File: config.mk
export PLATFORM = ihp-sg13g2
export DESIGN_NAME = seven_segment_decoder
export DESIGN_NICKNAME = d
export VERILOG_FILES = /design/src/rtl/seg_pkg.sv /design/src/rtl/seg7_to_bcd.sv /design/src/rtl/seven_segment_decoder.sv
export SDC_FILE = /design/constraint.sdc
export NUM_CORES = 1
export LEC_CHECK = 0
export ABC_AREA = 1
export BUFFER_PORTS_ARGS = -buffer_cell sg13g2_buf_1
export CORE_MARGIN = 25
export CORE_UTILIZATION = 29
export DETAILED_ROUTE_END_ITERATION = 8
export GPL_TIMING_DRIVEN = 0
export SYNTH_ARGS = -nofsm -noshare
export SYNTH_HDL_FRONTEND = slang
export SYNTH_SLANG_ARGS = --single-unit
File: constraint.sdc
create_clock -name clk -period 1.3 [get_ports clk]
set_clock_uncertainty 0.1 [all_clocks]
set_input_delay 0.13 -clock clk [delete_from_list [all_inputs] [get_ports clk]]
set_output_delay 0.13 -clock clk [all_outputs]
set_load 0.03 [all_outputs]
File: src/rtl/seg_pkg.sv
// Shared segment-pattern constants and per-digit field layout for the 7-seg decoder.
// Latency: n/a (definitions only).
// Backpressure: n/a.
package seg_pkg;

  localparam int DEFAULT_NUM_DIGITS = 4;

  // Active-low segment patterns on bits6:0 (g..a); a 0 bit lights that segment.
  localparam logic [6:0] SEG_0     = 7'h40;
  localparam logic [6:0] SEG_1     = 7'h79;
  localparam logic [6:0] SEG_2     = 7'h24;
  localparam logic [6:0] SEG_3     = 7'h30;
  localparam logic [6:0] SEG_4     = 7'h19;
  localparam logic [6:0] SEG_5     = 7'h12;
  localparam logic [6:0] SEG_6     = 7'h02;
  localparam logic [6:0] SEG_7     = 7'h78;
  localparam logic [6:0] SEG_8     = 7'h00;
  localparam logic [6:0] SEG_9     = 7'h10;
  localparam logic [6:0] SEG_BLANK = 7'h7F;

  // Committed state of one digit position.
  typedef struct packed {
    logic [3:0] bcd;
    logic       valid;
    logic       blank;
    logic       err;
    logic       dp;
  } digit_t;

endpackage

File: src/rtl/seg7_to_bcd.sv
// Combinational lookup from an active-low 7-segment pattern to a BCD digit.
// Latency: 0 cycles (pure combinational).
// Backpressure: none.
module seg7_to_bcd
  import seg_pkg::*;
(
  input  logic [6:0] seg,
  output logic [3:0] bcd,
  output logic       legal,
  output logic       blank
);

  // Table lookup; anything outside the ten digits and the blank code is illegal.
  always_comb begin
    bcd   = 4'd0;
    legal = 1'b1;
    blank = 1'b0;
    case (seg)
      SEG_0:     bcd = 4'd0;
      SEG_1:     bcd = 4'd1;
      SEG_2:     bcd = 4'd2;
      SEG_3:     bcd = 4'd3;
      SEG_4:     bcd = 4'd4;
      SEG_5:     bcd = 4'd5;
      SEG_6:     bcd = 4'd6;
      SEG_7:     bcd = 4'd7;
      SEG_8:     bcd = 4'd8;
      SEG_9:     bcd = 4'd9;
      SEG_BLANK: begin
        legal = 1'b0;
        blank = 1'b1;
      end
      default:   legal = 1'b0;
    endcase
  end

endmodule

File: src/rtl/seven_segment_decoder.sv
// Recovers BCD digits from a multiplexed 7-segment drive after a stability filter.
// Latency: STABLE_CYCLES+1 rising edges from a stable input change to committed outputs.
// Backpressure: none; the input is sampled every cycle and cannot be stalled.
module seven_segment_decoder
  import seg_pkg::*;
#(
  parameter int STABLE_CYCLES = 4,
  parameter int NUM_DIGITS    = DEFAULT_NUM_DIGITS
) (
  input  logic                    clk,
  input  logic                    reset,
  input  logic [7:0]              seven_segment_data,
  input  logic [NUM_DIGITS-1:0]   seven_segment_enable,
  output logic [4*NUM_DIGITS-1:0] bcd_digits,
  output logic [NUM_DIGITS-1:0]   digit_valid,
  output logic [NUM_DIGITS-1:0]   digit_blank,
  output logic [NUM_DIGITS-1:0]   pattern_error,
  output logic [NUM_DIGITS-1:0]   dp,
  output logic                    update
);

  localparam int         IDX_W  = (NUM_DIGITS > 1) ? $clog2(NUM_DIGITS) : 1;
  localparam logic [3:0] STABLE = 4'(STABLE_CYCLES);

  logic [7:0]            samp_dat_q;
  logic [NUM_DIGITS-1:0] samp_en_q;
  logic [3:0]            cnt_q, cnt_d;
  logic                  pend_q, pend_d;
  logic                  update_q, update_d;
  digit_t                dig_q [NUM_DIGITS];
  digit_t                dig_d [NUM_DIGITS];
  digit_t                nd;

  logic                  sel_vld;
  logic [IDX_W-1:0]      sel_idx;
  logic                  match;
  logic [3:0]            dec_bcd;
  logic                  dec_legal;
  logic                  dec_blank;

  // The decode always looks at the held sample, which is what gets committed.
  seg7_to_bcd u_lut (
    .seg   (samp_dat_q[6:0]),
    .bcd   (dec_bcd),
    .legal (dec_legal),
    .blank (dec_blank)
  );

  // Stability counter: reload to 1 on any change, saturate at STABLE. The
  // pending flag marks the single edge where the run first reaches STABLE,
  // so a long stable run commits exactly once.
  always_comb begin
    match = (seven_segment_data == samp_dat_q) && (seven_segment_enable == samp_en_q);
    if (!match) begin
      cnt_d = 4'd1;
    end else if (cnt_q == STABLE) begin
      cnt_d = STABLE;
    end else begin
      cnt_d = cnt_q + 4'd1;
    end
    pend_d = (cnt_d == STABLE) && (cnt_q != STABLE);
  end

  // A sample selects a digit only when exactly one enable bit is low.
  always_comb begin
    int n_low;
    n_low   = 0;
    sel_idx = '0;
    for (int i = 0; i < NUM_DIGITS; i++) begin
      if (!samp_en_q[i]) begin
        n_low   = n_low + 1;
        sel_idx = IDX_W'(i);
      end
    end
    sel_vld = (n_low == 1);
  end

  // Commit the held sample into the selected digit; flag update only on a real change.
  always_comb begin
    dig_d    = dig_q;
    update_d = 1'b0;
    nd       = '0;
    if (pend_q && sel_vld) begin
      nd    = dig_q[sel_idx];
      nd.dp = ~samp_dat_q[7];
      if (dec_legal) begin
        nd.bcd   = dec_bcd;
        nd.valid = 1'b1;
        nd.blank = 1'b0;
        nd.err   = 1'b0;
      end else if (dec_blank) begin
        nd.valid = 1'b0;
        nd.blank = 1'b1;
        nd.err   = 1'b0;
      end else begin
        nd.valid = 1'b0;
        nd.blank = 1'b0;
        nd.err   = 1'b1;
      end
      dig_d[sel_idx] = nd;
      update_d       = (nd != dig_q[sel_idx]);
    end
  end

  // All state: sample register, run counter, pending-commit flag, digit fields, update pulse.
  always_ff @(posedge clk or negedge reset) begin
    if (!reset) begin
      samp_dat_q <= '0;
      samp_en_q  <= '0;
      cnt_q      <= '0;
      pend_q     <= 1'b0;
      update_q   <= 1'b0;
      for (int i = 0; i < NUM_DIGITS; i++) begin
        dig_q[i] <= '0;
      end
    end else begin
      samp_dat_q <= seven_segment_data;
      samp_en_q  <= seven_segment_enable;
      cnt_q      <= cnt_d;
      pend_q     <= pend_d;
      update_q   <= update_d;
      dig_q      <= dig_d;
    end
  end

  for (genvar g = 0; g < NUM_DIGITS; g++) begin : g_out
    assign bcd_digits[4*g +: 4] = dig_q[g].bcd;
    assign digit_valid[g]       = dig_q[g].valid;
    assign digit_blank[g]       = dig_q[g].blank;
    assign pattern_error[g]     = dig_q[g].err;
    assign dp[g]                = dig_q[g].dp;
  end

  assign update = update_q;

endmodule

==> summary.md, run 1 <==
| Metric | Value |
|---|---|
| Top cells by area, synth | dfrbpq_1 (50%), nand2_1 (7.8%), nor2_1 (5.6%) |
| Critical Path RT | 1.32 ns |
| Unique masters post-synth | 29 |
| GRT Overall Usage | 4.691% |
| Mux contribution to synthesized area | 3.686% |
| Initial core utilization | 29.55% |
| Max_cap viols | 0 |
| Die X-Extent | 180.3 um |
| Share of layout cells above drive strength 1 | 27.73% |
| Hold WS | 0.2172 ns |
| Layout area overhead | 37.19% |
| Row cnt | 34 |
| Clock-pin slew on the worst setup and hold paths | 0.05 ns |
| Static Leak | 663.7 nW |
| Clock network fraction of design power | 20.9% |
| Cell Area, Synth | 4922 um2 |
| Combinational family with the most area after synthesis | simple AND/OR/NAND/NOR gates |
| Gp weighted congestion | 0.4861 |
| DP HPWL | 8.363 mm |
| Final Max Tran Viols | 0 |
| CTS tree | built |
| Final net count | 468 |
| Status | finished with violations |
| Skew-Pair Late Insertion Delay | 0.24 ns |
| Initial antenna violation count | 0 |
| Final wirelength | 12.06 mm |
| Area fraction in compound gates after synthesis | 11.09% |
| DR vias | 2623 |
| CP Launch Type | register |
| Syn avg cell area | 15.58 um2 |
| Setup violators final | 17 |
| Worst hold path class | register to register |
| Sequential power share | 70.1% |
| # diodes | 0 |
| Sequential area share after synthesis | 49.76% |
| Crit Path Category | register to register |
| Failing checks | negative setup slack |
| Die area | 32500 um2 |
| Die Height | 180.3 um |
| Commonest cells post-synth | nand2_1 (53), dfrbpq_1 (50), nor2_1 (38) |
| Grt total ovfl | 0 |
| Via-to-Cell Ratio | 5.727 |
| Combinational power share | 9.0% |
| Fmax | 716.0 MHz |
| First-pass GRT wire length | 17.18 mm |
| Longest Clk Path Bufs | 2 |
| Top-level I/O count | 47 |
| Worst setup margin | -0.09668 ns |
| Fin crit share | 107.4% |
| 1st-pass router iterations | 4 |
| Crit path DAT | 1.42 ns |
| CP Max Fanout | 7 |
| Slew @ Worst Pin | 0.2559 ns |
| Top_reg_cell synth | dfrbpq_1 |
| Final hold vios | 0 |
| Drt first-iter violations | 138 |
| Switching share of power | 17.23% |
| Vias in the first global route | 2574 |
| Cells after synthesis | 316 |
| Core ar. | 16660 um2 |
| CTS buffer count | 9 |
| Sw power | 0.5153 mW |
| Largest net degree at the start of global routing | 9 |
| Yosys reg bits | 50 |
| CTS sink count | 50 |
| Syn Nets | 330 |
| Root Buffer | buf_4 |
| Internal power | 2.475 mW |
| DRC Markers | 0 |
| I/O Buffers | 46 |
| PwrDens | 443.0 nW/um2 |
| Post-synthesis xor/xnor area fraction | 5.308% |
| Top-area cell type share of the netlist area | 49.76% |
| Routed WL per cell | 26.34 um |
| Synth area leader | dfrbpq_1 |
| Synthesis Warnings | 1 |
| Dpl cell area | 5372 um2 |
| Max-fanout violation count | 0 |
| Unrepaired setup endpoints after global routing | yes |
| DP Worst Slack | -0.6209 ns |
| Non-Filler Cell Area, Final | 6753 um2 |
| Layout Utilization | 40.54% |
| Slew Limit Headroom | 89.79% |
| Count leader, synth | nand2_1 |
| CP endpoint kind | register |
| Tapcells | 0 |
| Htree depth | 3 |
| Peak VDD IR | 0.008259 V |
| Number of routed nets with antenna violations | 0 |
| Period minus WS final | 1.397 ns |
| Post-synthesis simple-gate area fraction | 23.37% |
cells by family (layout without fill, tap and decap cells):
| logic type | after synthesis | count (layout) |
|---|---|---|
| AOI/OAI and AO/OA | 58 | 58 |
| xor gates and xnor gates | 18 | 18 |
| buffers and inverters | 42 | 184 |
| and+or+nand+nor | 138 | 138 |
| muxes | 10 | 10 |
| DFF | 50 | 50 |
critical path, stage by stage, from the launching register on:
cell	delay [ns]
dfrbpq_2	0.24
nand2_2	0.07
nor2_1	0.13
nand2_2	0.09
nor2b_2	0.11
nand3_1	0.07
buf_4	0.11
xnor2_1	0.09
nand2_1	0.07
nor2b_1	0.06
nor2b_1	0.11
nor2b_1	0.05
cells in the final DEF (no fill, tap or decap), types with 2 or more instances in the layout:
master	netlist	layout
a21oi_2	2	13
nand3_1	9	9
nor3_1	4	2
nor3_2	2	4
nor2b_2	3	3
nor2_1	38	26
dlygate4sd3_1	0	12
inv_2	6	7
nor4_2	0	2
o21ai_1	30	30
inv_1	25	28
xor2_1	8	8
nor2b_1	4	4
mux2_1	10	10
buf_2	2	10
inv_4	2	4
a22oi_1	3	3
dfrbpq_1	50	40
xnor2_1	10	10
dfrbpq_2	0	10
nand2b_1	3	2
nand2_1	53	39
nor2_2	6	18
nand2_2	8	22
nand4_1	5	5
buf_1	2	91
buf_8	3	15
buf_4	2	12
a21oi_1	22	11
buf_16	0	5
metal layers:
metal	vias to the layer above	wire length, um	global-route usage [%]
Metal5	-	0	0
Metal4	0	415	0
Metal3	73	5175	7.653
Metal2	1204	6472	11.52
Metal1	1346	-	-
sequential cells by signal (all words and copies together), names as in the netlist:
name           flops
bcd_digits        16
samp_dat_q         8
cnt_q              4
digit_blank        4
digit_valid        4
dp                 4
pattern_error      4
samp_en_q          4
pend_q             1
update             1
final timing paths:
path,startpoint,end,slack [ns],cells past startpoint
worst min-delay path,bcd_digits[12],bcd_digits[12],0.22,2
max in group asynchronous,reset,samp_dat_q[0],0.13,5
min in group asynchronous,reset,digit_valid[1],0.34,3
worst max register to register,samp_dat_q[6],update,-0.1,11
worst min register to register,bcd_digits[12],bcd_digits[12],0.22,2
worst max-delay path,samp_dat_q[6],update,-0.1,11
layout make-up:
cell class | count | area [um2]
fill | 1044 | 9903
clock buffer | 9 | 130.6
multi-input combinational | 224 | 2337
sequential | 50 | 2468
timing repair buffer | 128 | 1421
buffer | 8 | 150.6
clock inverter | 6 | 32.66
inverter | 33 | 214.1
what timing repair did:
action	CTS	global route
gates resized for setup	55	57
setup buffers	30	24
endpoints found under the setup margin	35	34
hold buffers	12	0
endpoints found under the hold margin	12	0
pin swaps	12	23
stage by stage:
step	total power, mW	std cells	setup TNS, ns
final	2.991	458	-0.6686
after global routing	3.093	458	-2.977
after CTS	2.966	434	-0.2711
after detailed placement	2.295	378	-14.36
after global placement	2.284	362	-20.51
after floorplan	2.224	316	0
power groups by stage:
stage          combinational, mW  clock (mW)  sequential, mW
5_1_grt                    0.293       0.703            2.10
4_1_cts                    0.231       0.639            2.10
6_report                   0.268       0.625            2.10
3_3_place_gp               0.161           0            2.12
3_5_place_dp               0.175           0            2.12
2_1_floorplan              0.107           0            2.12
(Power assumes the default switching activity.)
==> inputs of run 2 (changes only) <==
--- a/config.mk
+++ b/config.mk
@@ -11,6 +11,7 @@
 export CORE_UTILIZATION = 29
 export DETAILED_ROUTE_END_ITERATION = 8
 export GPL_TIMING_DRIVEN = 0
+export SKIP_LAST_GASP = 1
 export SYNTH_ARGS = -nofsm -noshare
 export SYNTH_HDL_FRONTEND = slang
 export SYNTH_SLANG_ARGS = --single-unit
==> constraint.sdc (replaced) <==
create_clock -name clk -period 1.74 [get_ports clk]
set_clock_uncertainty 0.1 [all_clocks]
set_input_delay 0.174 -clock clk [delete_from_list [all_inputs] [get_ports clk]]
set_output_delay 0.174 -clock clk [all_outputs]
set_load 0.03 [all_outputs]
==> summary.md, run 2 (synthesized netlist as in run 1, its figures left out) <==
| Metric | Value |
|---|---|
| Status | finished clean |
| Top-level I/O count | 47 |
| R2r setup slk | 0.12 ns |
| Crit Path Category | register to register |
| Max_cap viols | 0 |
| Hold WS | 0.2172 ns |
| Most common cell after layout, fill and taps aside | buf_1 |
| Max-fanout violation count | 0 |
| Largest net degree at the start of global routing | 9 |
| # fillers | 1109 |
| Number of routed nets with antenna violations | 0 |
| CP Max Fanout | 8 |
| Worst setup margin | 0.1192 ns |
| GRT Overall Usage | 4.395% |
| Period minus WS final | 1.621 ns |
| Layout Utilization | 34.76% |
| First-pass GRT wire length | 16.08 mm |
| Tapcells | 0 |
| Final wirelength | 10.59 mm |
| CP Launch Type | register |
| Worst hold path class | register to register |
| Fin crit share | 93.15% |
| Vias in the first global route | 2508 |
| Reg area | 2449 um2 |
| Setup violators final | 0 |
| Initial antenna violation count | 0 |
| Dpl cell area | 5372 um2 |
| Initial core utilization | 29.55% |
| Htree depth | 3 |
| Layout area overhead | 17.62% |
| CTS tree | built |
| Unrepaired setup endpoints after global routing | no |
| Clock-pin slew on the worst setup and hold paths | 0.05 ns |
| Static Leak | 700.0 nW |
| Max reg flops | 16 |
| Slew @ Worst Pin | 0.2497 ns |
| 1st-pass router iterations | 4 |
| Final Max Tran Viols | 0 |
| CTS buffer count | 9 |
| Multi-input combinational cell area | 2139 um2 |
| Longest Clk Path Bufs | 2 |
| I/O Buffers | 46 |
| CP endpoint kind | register |
| Gp weighted congestion | 0.4861 |
| DP Worst Slack | -0.1809 ns |
| Critical Path RT | 1.76 ns |
| Crit path DAT | 1.64 ns |
| # diodes | 0 |
| Drt first-iter violations | 81 |
| DP HPWL | 8.363 mm |
| Grt total ovfl | 0 |
| Most frequent cells in the layout | buf_1 (65), nand2_1 (53), dfrbpq_1 (50), nor2_1 (38), inv_1 (31) |
| Routed WL per cell | 25.76 um |
| Die X-Extent | 180.3 um |
| CTS sink count | 50 |
| Skew-Pair Late Insertion Delay | 0.24 ns |
| Root Buffer | buf_4 |
| Share of layout cells above drive strength 1 | 12.17% |
| Final hold vios | 0 |
| Non-Filler Cell Area, Final | 5790 um2 |
| Peak VDD IR | 0.003251 V |
| Core ar. | 16660 um2 |
| Via-to-Cell Ratio | 5.786 |
| DR vias | 2378 |
| Row cnt | 34 |
| PwrDens | 374.8 nW/um2 |
| DRC Markers | 0 |
| Fmax | 617.0 MHz |
| Die area | 32500 um2 |
| Final net count | 421 |
| Slew Limit Headroom | 90.04% |
| Setup TNS | 0 ns |
| Die Height | 180.3 um |
[run 2: cell count changes in the layout (fill, tap and decap cells not counted), moves of 3 or more]
| cell | previous run | this run |
|---|---|---|
| nand2_2 | 22 | 8 |
| nand2_1 | 39 | 53 |
| a21oi_2 | 13 | 2 |
| buf_2 | 10 | 6 |
| dfrbpq_2 | 10 | 0 |
| buf_8 | 15 | 3 |
| dfrbpq_1 | 40 | 50 |
| buf_16 | 5 | 0 |
| buf_1 | 91 | 65 |
| inv_1 | 28 | 31 |
| nor2_1 | 26 | 38 |
| a21oi_1 | 11 | 22 |
| nor2_2 | 18 | 6 |
[run 2: cell type report]
| class | instances | share of cell area [%] |
|---|---|---|
| Clock buffer | 9 | 2.256 |
| Clock inverter | 6 | 0.5641 |
| Sequential cell | 50 | 42.31 |
| Inverter | 33 | 3.479 |
| Multi-Input combinational cell | 224 | 36.95 |
| Timing Repair Buffer | 80 | 12.16 |
| Buffer | 9 | 2.288 |
[run 2: final timing paths]
kind                            depth (start not counted)             end      startpoint
worst max-delay path                                   10   bcd_digits[1]    samp_en_q[3]
worst min-delay path                                    2  bcd_digits[12]  bcd_digits[12]
worst max register to register                         10   bcd_digits[1]    samp_en_q[3]
worst min register to register                          2  bcd_digits[12]  bcd_digits[12]
max in group asynchronous                               5   samp_dat_q[0]           reset
min in group asynchronous                               3  digit_valid[1]           reset
[run 2: stage by stage]
stage / power [mW] / cells
floorplan: 1.662 / 316
global placement: 1.706 / 362
detailed placement: 1.715 / 378
CTS: 2.188 / 407
global route: 2.250 / 411
finish: 2.170 / 411
[run 2: routing by layer]
layer | share of wire (%) | GRT usage (%) | wire length, um
Metal5 | 0.27 | 0 | 29
Metal4 | 3.1 | 0 | 328
Metal3 | 47 | 7.621 | 5025
Metal2 | 49 | 10.21 | 5204
[run 2: timing repair]
item,in CTS,in global routing
pin swaps,2,1
setup buffers,2,4
endpoints found under the setup margin,16,16
cloned,0,0
resized for setup,3,1
hold endpoints to repair,12,0
hold buffers,12,0
[run 2: worst max-delay path: stages, from the launching register on]
cell and delay [ns]:
dfrbpq_1 0.25, nand2_2 0.08, buf_4 0.09, buf_1 0.18, a21oi_2 0.10, o21ai_1 0.06
buf_4 0.10, nor3_2 0.12, buf_8 0.10, buf_2 0.13, mux2_1 0.18
[run 2: report_power, final]
group | internal [mW] | switching [mW]
logic | 0.0625 | 0.0862
registers | 1.55 | 0.0148
clock network | 0.201 | 0.257
